`config.mk`:
```
export PLATFORM = asap7
export DESIGN_NAME = serial_word_loader
export DESIGN_NICKNAME = d
export VERILOG_FILES = /design/src/rtl/number_analyzer_pkg.sv /design/src/rtl/serial_word_loader.sv
export SDC_FILE = /design/constraint.sdc
export NUM_CORES = 1
export LEC_CHECK = 0
export BUFFER_PORTS_ARGS = -buffer_cell BUFx2_ASAP7_75t_R
export CAP_MARGIN = 20
export CORE_AREA = 0.5 0.5 10.1 10.3
export CORNER = WC
export DETAILED_ROUTE_END_ITERATION = 12
export DIE_AREA = 0 0 10.6 10.8
export SETUP_SLACK_MARGIN = 30.0
export SLEW_MARGIN = 40
export SYNTH_ARGS = -nofsm -noshare
export SYNTH_HDL_FRONTEND = slang
export SYNTH_SLANG_ARGS = --single-unit
export TNS_END_PERCENT = 10
```
`constraint.sdc`:
```
# times in ps, capacitances in fF
create_clock -name clk -period 420 [get_ports clk]
set_input_delay 21 -clock clk [delete_from_list [all_inputs] [get_ports clk]]
set_output_delay 21 -clock clk [all_outputs]
set_load 2 [all_outputs]
```
`src/rtl/number_analyzer_pkg.sv`:
```
// Shared types and defaults for the number analyzer datapath:
// loader state encoding and default word geometry.
`timescale 1ns/1ps
package number_analyzer_pkg;

   localparam int unsigned DEFAULT_WIDTH = 32;
   localparam int unsigned DEFAULT_CNT_W = 8;

   typedef enum logic [1:0] {
      ST_IDLE  = 2'd0,
      ST_SHIFT = 2'd1,
      ST_HOLD  = 2'd2
   } loader_state_e;

endpackage

```
`src/rtl/serial_word_loader.sv`:
```
// Assembles MSB-first serial bits into WIDTH-bit words and hands each word
// to the downstream palindrome checker with a valid/ready handshake.
`timescale 1ns/1ps
module serial_word_loader
   import number_analyzer_pkg::*;
#(
   parameter int unsigned WIDTH = DEFAULT_WIDTH,
   parameter int unsigned CNT_W = DEFAULT_CNT_W
) (
   input  logic             clk,
   input  logic             rst,
   input  logic             start,
   input  logic             bit_valid,
   input  logic             bit_in,
   input  logic             out_ready,
   output logic [WIDTH-1:0] word_out,
   output logic             word_valid,
   output logic             busy,
   output logic             overrun_err,
   output logic [CNT_W-1:0] word_count
);

   localparam int unsigned BCW = $clog2(WIDTH + 1);

   loader_state_e    state_q, state_d;
   logic [BCW-1:0]   bit_cnt_q, bit_cnt_d;
   logic [WIDTH-1:0] word_out_q, word_out_d;
   logic             word_valid_q, word_valid_d;
   logic             busy_q, busy_d;
   logic             overrun_err_q, overrun_err_d;
   logic [CNT_W-1:0] word_count_q, word_count_d;
   logic             last_bit;

   // Next-state and registered-output computation
   always_comb begin
      state_d       = state_q;
      bit_cnt_d     = bit_cnt_q;
      word_out_d    = word_out_q;
      word_count_d  = word_count_q;
      overrun_err_d = 1'b0;
      last_bit      = (bit_cnt_q == BCW'(WIDTH - 1));

      case (state_q)
         ST_IDLE: begin
            if (start) begin
               state_d   = ST_SHIFT;
               bit_cnt_d = '0;
            end
         end
         ST_SHIFT: begin
            // A start mid-frame restarts the frame and drops the coincident bit
            if (start) begin
               bit_cnt_d = '0;
            end else if (bit_valid) begin
               word_out_d = {word_out_q[WIDTH-2:0], bit_in};
               bit_cnt_d  = bit_cnt_q + BCW'(1);
               if (last_bit) state_d = ST_HOLD;
            end
         end
         ST_HOLD: begin
            overrun_err_d = bit_valid;
            if (out_ready) begin
               word_count_d = word_count_q + CNT_W'(1);
               bit_cnt_d    = '0;
               state_d      = start ? ST_SHIFT : ST_IDLE;
            end
         end
         default: state_d = ST_IDLE;
      endcase

      word_valid_d = (state_d == ST_HOLD);
      busy_d       = (state_d == ST_SHIFT);
   end

   always_ff @(posedge clk or posedge rst) begin
      if (rst) begin
         state_q       <= ST_IDLE;
         bit_cnt_q     <= '0;
         word_out_q    <= '0;
         word_valid_q  <= 1'b0;
         busy_q        <= 1'b0;
         overrun_err_q <= 1'b0;
         word_count_q  <= '0;
      end else begin
         state_q       <= state_d;
         bit_cnt_q     <= bit_cnt_d;
         word_out_q    <= word_out_d;
         word_valid_q  <= word_valid_d;
         busy_q        <= busy_d;
         overrun_err_q <= overrun_err_d;
         word_count_q  <= word_count_d;
      end
   end

   assign word_out    = word_out_q;
   assign word_valid  = word_valid_q;
   assign busy        = busy_q;
   assign overrun_err = overrun_err_q;
   assign word_count  = word_count_q;

endmodule

```
==> results of run 1 <==
==> flip-flops by register name, summed over array words and instances (netlist names) <==
name,flops
word_out,32
overrun_err,1
state_q,2
word_count,8
bit_cnt_q,6
==> worst paths after layout <==
path                                             end  slack [ps]
setup / recovery            bit_cnt_q[5]$_DFFE_PP0P_          34
hold / removal             word_count[7]$_DFFE_PP0P_           6
setup reg to reg            bit_cnt_q[5]$_DFFE_PP0P_          34
hold reg to reg              word_out[9]$_DFFE_PP0P_          89
max in group asynchronous   word_out[30]$_DFFE_PP0P_         360
min in group clk               overrun_err$_DFF_PP0_           9
==> stage by stage <==
step                      instance area, um^2  util [%]
after floorplan                         35.85         -
after detailed placement                41.33     44.49
final                                   42.87     46.14
after global placement                  41.33     44.49
after CTS                               42.79     46.06
after global routing                    42.87     46.14
==> cells in the final DEF (no fill, tap or decap), drive strengths merged, types with 4 or more instances in the layout <==
cell type  Yosys  routed
BUF            9      71
AND3           6       6
DFFASRHQN     49      49
INV           52      54
OA21          32      32
TIEHI          1      49
OR4            4       4
OR3            4       4
NAND2         33      33
AND2           5       5
XNOR2          7       7
==> power by group through the flow <==
stage,registers (mW),logic [mW],clock network (mW)
2_1_floorplan,0.159,0.0856,0
3_3_place_gp,0.162,0.122,0
3_5_place_dp,0.161,0.123,0
4_1_cts,0.159,0.125,0.0558
5_1_grt,0.160,0.131,0.0589
6_report,0.158,0.124,0.0538
==> critical path: cells and delay by family (launching register included) <==
family          cells  cell delay, ps
compound gates      1              37
buf+inv             2              79
flops               1             128
simple gates        2             124
==> routing by layer <==
metal  GRT usage, %  share of wire, %
M7                0                 0
M6                0                 0
M2            13.78                41
M5            2.335               3.9
M3            12.31                49
M4            1.821               5.4
==> logic make-up (layout without fill, tap and decap cells) <==
group                  after synthesis  in the layout
AND/OR/NAND/NOR                     63             63
buffers and inverters               61            125
flip-flops                          49             49
AO/OA/AOI/OAI                       45             45
XOR/XNOR                             7              7
other                                1             49
==> layout make-up <==
class | instances | area share [%]
flip-flops and latches | 49 | 43.33
multi-input cells | 115 | 28.13
repair buffers | 65 | 11.60
inverters | 52 | 5.374
tie cells | 49 | 5.000
well taps | 72 | 4.898
clock buffers | 6 | 1.327
clock inverters | 2 | 0.3401
==> what timing repair did <==
item | 4_1_cts | 5_1_grt
resized for setup | 5 | 0
hold buffers | 8 | 1
setup endpoints to repair | 26 | 12
setup buffers | 1 | 0
endpoints found under the hold margin | 52 | 1
==> impl_metrics.yaml, run 1 <==
floorplanning:
  num_io_pins: 49
  dieArea_um2: 114.5
  die_x_um: 10.60
  rows: 36
  core_area_um2: 92.90
  die_height_um: 10.80
  start_util_pct: 36.33
synth:
  yosysMostFrequentCell: "INVx1"
  syn_area_per_cell_um2: 0.1493
  synth_comb_area_leader: "simple AND/OR/NAND/NOR gates"
  synth.distinct_cells: 30
  synth-xor-area-share_pct: 3.413
  yosysTopAreaCell: "DFFASRHQNx1"
  netlist_instances: 226
  ys_ff_latch: 49
  synth_fa_ha_area_share_pct: 0
  ys_warn_count: 1
  synth_top_flop_cell: "DFFASRHQNx1"
  syn_area_um2: 33.75
  synthSimpleGateAreaFrac_pct: 17.15
  synthTopCellsByArea: "DFFASRHQNx1 55%, OA21x2 9.7%, NAND2x1 8.3%"
  synth_compound_area_share_pct: 15.16
  ys_seq_area_share_pct: 55.03
  synth_commonest_cells: "51 x INVx1, 49 x DFFASRHQNx1, 32 x NAND2x1, 32 x OA21x2, 6 x AND3x1"
  synth-async-reset-ratio_pct: 100.0
  yosysTopAreaCellShare_pct: 55.03
timing:
  worstMarginPinSlew_ps: 147.3
  final_max_slew_viol_count: 0
  setup_viol: 0
  max_slew_margin_pct: 53.96
  min_period_ps: 386.4
  timing.fmax_mhz: 2588
  tns_ps: 0
  setup_slack_ps: 33.60
  period_share_pct: 92.00
  hold-worst-slack_ps: 5.783
  hold_viol: 0
  rsz0062_at_grt: "yes"
  worst_clock_skew_ps: 10.95
clock_tree:
  worstSkewPairLatency_ps: 86
  cts-root-buf: "BUFx2"
  cts_tree: "built"
  clockBufferDepth: 2
  cts_htree_levels: 2
  cts.sinks: 49
  numCtsBuffers: 5
  clk_pin_slew_ps: 69
routing:
  m4_length_um: 29
  firstDrtPassIters: 3
  drtAntennaViolNets: 0
  wl_m3_um: 264
  wl_um: 537
  vias_per_cell: 5.461
  wl_per_cell_um: 1.310
  via_count: 2239
  drt-m2-wl_um: 222
  drt_iter0_drc: 40
  drc_errors: 0
final_layout:
  seq_area_um2: 18.57
  multiInputGateArea_um2: 12.06
  fillers: 508
  drive_above_1_share_pct: 38.46
  layout.nets: 343
  synthToLayoutAreaGrowth_pct: 27.00
  stdcell_count: 410
  diodes: 0
power_and_ir_drop:
  p_sw_share_pct: 34.98
  power_frac_comb_pct: 36.8
  power_per_cell_area_nw_per_um2: 7830
  peakVddDrop_v: 0.002690
  power_leakage_nw: 396.6
  netSwitchingPower_uw: 117.4
  power_frac_seq_pct: 47.1
  p_int_uw: 217.8
  clock_power_share_pct: 16.0
  power.total_uw: 335.6
worst_setup_path:
  critPathArrivalTime_ps: 452
  end_kind: "register"
  path_max_fanout: 16
  path_cells: "INVx2 > AND4x1 > BUFx6f > AND2x2 > OA31x2"
  cp_slowest_cell: "DFFASRHQNx1"
  critPathKind: "reg2reg"
  start_kind: "register"
  r2r_cells: 5
  required_ps: 486
  slowest_delay_ps: 128
  r2r_start: "state_q[0]$_DFF_PP0_"
  startpoint: "state_q[0]$_DFF_PP0_"
placed_design:
  place.gp.congestion: 0.5324
  post-place-ws_ps: 13.27
  dp_cells: 392
  port_buffers: 48
  place_hpwl_um: 378.9
global_route:
  grt_pass1_wl_um: 904
  overflow: 0
  grt.total_usage_pct: 6.153
  first_global_vias: 2118
  grt_max_degree: 50
job:
  maxCapViolCount: 0
run_status:
  status: "completed"
worst_hold_path:
  hold_class: "in2async"
(Power assumes the default switching activity.)
==> run 2, diff against run 1 <==
--- a/config.mk
+++ b/config.mk
@@ -11,6 +11,7 @@
 export CORNER = WC
 export DETAILED_ROUTE_END_ITERATION = 12
 export DIE_AREA = 0 0 10.6 10.8
+export MAX_ROUTING_LAYER = M5
 export SETUP_SLACK_MARGIN = 30.0
 export SLEW_MARGIN = 40
 export SYNTH_ARGS = -nofsm -noshare
==> run 2 against run 1 <==
Effect of this change: cell count fell by 0.24%; power is 1.4% lower; non-clock buffer count unchanged; routed wire length up 1.5%; largest power group unchanged.
==> impl_metrics.yaml, run 2 (synthesis gave the netlist of run 1 again) <==
worst_setup_path:
  cp_slowest_cell: "DFFASRHQNx1"
  critPathArrivalTime_ps: 445
  end_kind: "register"
  reg2reg_to: "state_q[1]$_DFF_PP0_"
  reg2reg_setup_slack_ps: 32
  critPathKind: "reg2reg"
  path_max_fanout: 5
  r2r_cells: 5
  crit_family: "simple AND/OR/NAND/NOR gates"
  start_kind: "register"
  required_ps: 477
  critPathBufInv: 1
  slowest_delay_ps: 128
  r2r_start: "bit_cnt_q[2]$_DFFE_PP0P_"
  path_common_cell: "OR4x1"
  path_cells: "OR4x1 > OR2x2 > OR4x1 > OAI21x1 > BUFx2"
clock_tree:
  cts_htree_levels: 2
  clockBufferDepth: 2
  cts-root-buf: "BUFx2"
  cts.sinks: 49
  worstSkewPairLatency_ps: 82
  cts_tree: "built"
  clk_pin_slew_ps: 61
  numCtsBuffers: 5
global_route:
  grt_max_degree: 50
  overflow: 0
  grt.total_usage_pct: 7.962
  grt_pass1_wl_um: 893
  first_global_vias: 2075
final_layout:
  layout.nets: 343
  final_cell_mix: "67 x BUFx2, 50 x INVx1, 49 x DFFASRHQNx1, 49 x TIEHIx1"
  final_area_um2: 42.78
  multiInputGateArea_um2: 12.07
  largest_register_ffs: 32
  diodes: 0
  synthToLayoutAreaGrowth_pct: 26.74
  drive_above_1_share_pct: 38.58
  fillers: 505
  layout_commonest_cell: "BUFx2"
  seq_area_um2: 18.57
placed_design:
  post_dp_cell_area_um2: 41.33
  port_buffers: 48
  place_hpwl_um: 377.9
  place.gp.congestion: 0.5390
power_and_ir_drop:
  netSwitchingPower_uw: 114.5
  peakVddDrop_v: 0.002231
  p_sw_share_pct: 34.57
  power_per_cell_area_nw_per_um2: 7739
  power_frac_seq_pct: 47.8
  power_leakage_nw: 396.4
  p_int_uw: 216.2
  clock_power_share_pct: 14.9
  power_frac_comb_pct: 37.4
floorplanning:
  rows: 36
  dieArea_um2: 114.5
  die_x_um: 10.60
  num_io_pins: 49
  core_area_um2: 92.90
  start_util_pct: 36.33
  die_height_um: 10.80
routing:
  firstDrtPassIters: 3
  via_count: 2220
  drtAntennaViolNets: 0
  wl_per_cell_um: 1.333
  wl_um: 545
  drt_iter0_drc: 63
  drc_errors: 0
  vias_per_cell: 5.428
worst_hold_path:
  hold_class: "in2async"
timing:
  max_slew_margin_pct: 49.90
  worstMarginPinSlew_ps: 160.3
  tns_ps: 0
  period_share_pct: 92.44
  setup_viol: 0
  timing.fmax_mhz: 2576
  worst_clock_skew_ps: 7.991
  min_period_ps: 388.3
  rsz0062_at_grt: "yes"
  hold_viol: 0
  final_max_slew_viol_count: 0
job:
  maxCapViolCount: 0
run_status:
  status: "completed"
-- run 2: cell count changes in the layout (fill, tap and decap cells not counted) --
cell | before | now
AND4x1 | 2 | 1
AND4x2 | 0 | 1
BUFx10 | 1 | 0
BUFx2 | 66 | 67
BUFx8 | 0 | 1
INVx3 | 2 | 0
-- run 2: per-layer routing --
layer  up-vias  wire, um  global-route usage [%]
M2        1245       229                   14.04
M1         868         -                       -
M4          30        22                   1.714
M7           -         0                       -
M5           0        25                   2.411
M3          77       267                   11.98
M6           0         0                       -
-- run 2: power by group through the flow --
stage / registers (mW) / clock network (mW) / logic [mW]
detailed placement: 0.161 / 0 / 0.123
floorplan: 0.159 / 0 / 0.0856
finish: 0.158 / 0.0492 / 0.124
CTS: 0.159 / 0.0510 / 0.125
global route: 0.161 / 0.0534 / 0.131
global placement: 0.161 / 0 / 0.122
-- run 2: worst max-delay path by stage --
| stage | cells after the start | from | slack (ps) | endpoint |
|---|---|---|---|---|
| 5_1_grt | 5 | bit_cnt_q[2]$_DFFE_PP0P_ | 23 | state_q[1]$_DFF_PP0_ |
| 3_5_place_dp | 4 | state_q[0]$_DFF_PP0_ | 10 | word_out[21]$_DFFE_PP0P_ |
| 4_1_cts | 4 | state_q[0]$_DFF_PP0_ | 24 | word_out[18]$_DFFE_PP0P_ |
| 6_report | 5 | bit_cnt_q[2]$_DFFE_PP0P_ | 32 | state_q[1]$_DFF_PP0_ |
| 3_3_place_gp | 4 | state_q[0]$_DFF_PP0_ | 19 | word_out[21]$_DFFE_PP0P_ |
| 2_1_floorplan | 6 | state_q[0]$_DFF_PP0_ | 34 | word_out[0]$_DFFE_PP0P_ |
-- run 2: timing repair --
item                                   CTS  global route
endpoints found under the hold margin   52             1
resized for setup                        3             3
hold buffers                             8             1
setup buffers                            1             0
setup endpoints to repair               26            27
-- run 2: final cells by class --
class | count | share of cell area, %
Sequential cell | 49 | 43.42
Inverter | 52 | 5.385
Tie cell | 49 | 5.010
Multi-Input combinational cell | 115 | 28.22
Tap cell | 72 | 4.908
Clock buffer | 7 | 1.431
Timing Repair Buffer | 65 | 11.62
-- run 2: per-stage QoR --
stage	instances	setup slack, ps	hold WS [ps]	total power, mW	utilization, %
final	409	31.73	7.071	0.3310	46.05
after global routing	409	23.39	5.135	0.3450	46.05
after CTS	408	24.09	4.742	0.3343	45.89
after detailed placement	392	10.20	59.04	0.2841	44.49
after global placement	392	19.00	60.22	0.2835	44.49
after floorplan	274	34.17	23.78	0.2448	-
-- run 2: worst register-to-register path, stage by stage, from the launching register on --
cell and delay (ps):
DFFASRHQNx1 128, OR4x1 73, OR2x2 45, OR4x1 69, OAI21x1 21, BUFx2 29
==> run 3, diff against run 2 <==
--- a/config.mk
+++ b/config.mk
@@ -12,7 +12,7 @@
 export DETAILED_ROUTE_END_ITERATION = 12
 export DIE_AREA = 0 0 10.6 10.8
 export MAX_ROUTING_LAYER = M5
-export SETUP_SLACK_MARGIN = 30.0
+export SETUP_SLACK_MARGIN = 40.0
 export SLEW_MARGIN = 40
 export SYNTH_ARGS = -nofsm -noshare
 export SYNTH_HDL_FRONTEND = slang
==> constraint.sdc (replaced) <==
# times in ps, capacitances in fF
create_clock -name clk -period 350 [get_ports clk]
set_input_delay 17.5 -clock clk [delete_from_list [all_inputs] [get_ports clk]]
set_output_delay 17.5 -clock clk [all_outputs]
set_load 2 [all_outputs]
==> run 3 against run 2 <==
Effect of this change: first-iteration DRC count fell by 75%; the flow now finishes with violations (negative setup slack); combinational power rose by 26%; sequential power rose by 19%; sequential share of layout area fell by 1.8 points; register-to-register slack got worse by 45 ps; die area did not move; cell count rose by 3.9%.
==> impl_metrics.yaml, run 3 (synthesis gave the netlist of run 1 again) <==
worst_setup_path:
  reg2reg_to: "word_count[7]$_DFFE_PP0P_"
  critPathKind: "reg2reg"
  reg2reg_setup_slack_ps: -13
  startpoint: "state_q[0]$_DFF_PP0_"
  cp_slowest_cell: "DFFASRHQNx1"
  r2r_cells: 4
  path_max_fanout: 4
  worstSetupEndpoint: "word_count[7]$_DFFE_PP0P_"
  required_ps: 405
  start_kind: "register"
  path_cells: "NAND2x2 > OR5x2 > OR5x1 > XNOR2x1"
  r2r_start: "state_q[0]$_DFF_PP0_"
  critPathArrivalTime_ps: 418
  slowest_delay_ps: 123
  end_kind: "register"
floorplanning:
  dieArea_um2: 114.5
  num_io_pins: 49
  start_util_pct: 36.33
  die_height_um: 10.80
  rows: 36
  core_area_um2: 92.90
  die_x_um: 10.60
clock_tree:
  numCtsBuffers: 5
  cts-root-buf: "BUFx2"
  clk_pin_slew_ps: 64
  cts_tree: "built"
  worstSkewPairLatency_ps: 85
  clockBufferDepth: 2
  cts.sinks: 49
  cts_htree_levels: 2
power_and_ir_drop:
  peakVddDrop_v: 0.002641
  power_leakage_nw: 447.1
  power_per_cell_area_nw_per_um2: 9066
final_layout:
  layout.nets: 359
  diodes: 0
  largest_register_ffs: 32
  synthToLayoutAreaGrowth_pct: 32.22
  drive_above_1_share_pct: 41.93
  final_area_um2: 44.63
  layout_commonest_cell: "BUFx2"
  final_cell_mix: "71 x BUFx2, 49 x INVx1, 49 x DFFASRHQNx1, 49 x TIEHIx1"
timing:
  setup_viol: 24
  timing.fmax_mhz: 2755
  hold_viol: 0
  max_slew_margin_pct: 48.98
  period_share_pct: 103.7
  min_period_ps: 363.0
  setup_slack_ps: -13.03
  worstMarginPinSlew_ps: 163.3
  worst_clock_skew_ps: 10.91
  hold-worst-slack_ps: 5.386
  final_max_slew_viol_count: 0
  rsz0062_at_grt: "yes"
routing:
  vias_per_cell: 5.226
  drt_iter0_drc: 16
  wl_per_cell_um: 1.275
  drtAntennaViolNets: 0
  drc_errors: 0
  firstDrtPassIters: 2
  wl_um: 542
  via_count: 2221
worst_hold_path:
  hold_class: "in2reg"
  hold_depth: 4
global_route:
  overflow: 0
  grt_max_degree: 27
  first_global_vias: 2188
  grt_pass1_wl_um: 917
  grt.total_usage_pct: 8.109
job:
  maxCapViolCount: 0
placed_design:
  post_dp_cell_area_um2: 42.69
  place.gp.congestion: 0.5237
  place_hpwl_um: 400.7
  port_buffers: 48
run_status:
  violations: "negative setup slack"
  status: "complete, but fails checks"
run 3: area by class of cell:
class | count | area (um^2)
Fill cell | 532 | 48.27
Sequential cell | 49 | 18.57
Multi-Input combinational cell | 115 | 12.09
Timing Repair Buffer | 81 | 6.765
Inverter | 52 | 2.333
Tie cell | 49 | 2.143
Tap cell | 72 | 2.100
Clock buffer | 6 | 0.5395
Clock inverter | 1 | 0.08748
run 3: report_power, final:
part,leakage [nW],internal (mW),switching [mW]
logic,315,0.0794,0.0763
clock network,9.43,0.0203,0.0402
registers,123,0.164,0.0238
run 3: per-stage QoR:
stage / worst slack [ps] / util [%] / power, mW / TNS, ps / instances
6_report: -13.03 / 48.04 / 0.4046 / -113.0 / 425
4_1_cts: -13.99 / 47.91 / 0.4082 / -156.5 / 424
3_3_place_gp: -11.90 / 45.95 / 0.3447 / -67.07 / 406
2_1_floorplan: -26.37 / - / 0.2941 / -993.6 / 274
5_1_grt: -19.44 / 48.04 / 0.4214 / -438.3 / 425
3_5_place_dp: -14.84 / 45.95 / 0.3454 / -223.4 / 406
run 3: how the worst min path moves through the flow:
stage	startpoint	to
3_3_place_gp	bit_valid	overrun_err$_DFF_PP0_
6_report	bit_valid	overrun_err$_DFF_PP0_
5_1_grt	bit_valid	overrun_err$_DFF_PP0_
3_5_place_dp	bit_valid	overrun_err$_DFF_PP0_
2_1_floorplan	bit_valid	overrun_err$_DFF_PP0_
4_1_cts	bit_valid	overrun_err$_DFF_PP0_
run 3: critical path, delay by kind of cell (launching register included):
kind	cells	cell delay, ps
flops	1	123
xor+xnor	1	21
simple gates	3	191
run 3: routing by layer:
metal	vias up	wire (um)	global-route usage (%)
M3	76	252	12.45
M2	1212	236	14.18
M7	-	0	-
M5	0	24	2.373
M1	901	-	-
M6	0	0	-
M4	32	29	1.643
run 3: repair_timing:
item	CTS	global route
pin swaps	15	9
endpoints found under the hold margin	26	0
hold buffers	10	0
resized for setup	13	3
cloned	0	1
setup endpoints to repair	47	50
setup buffers	1	0
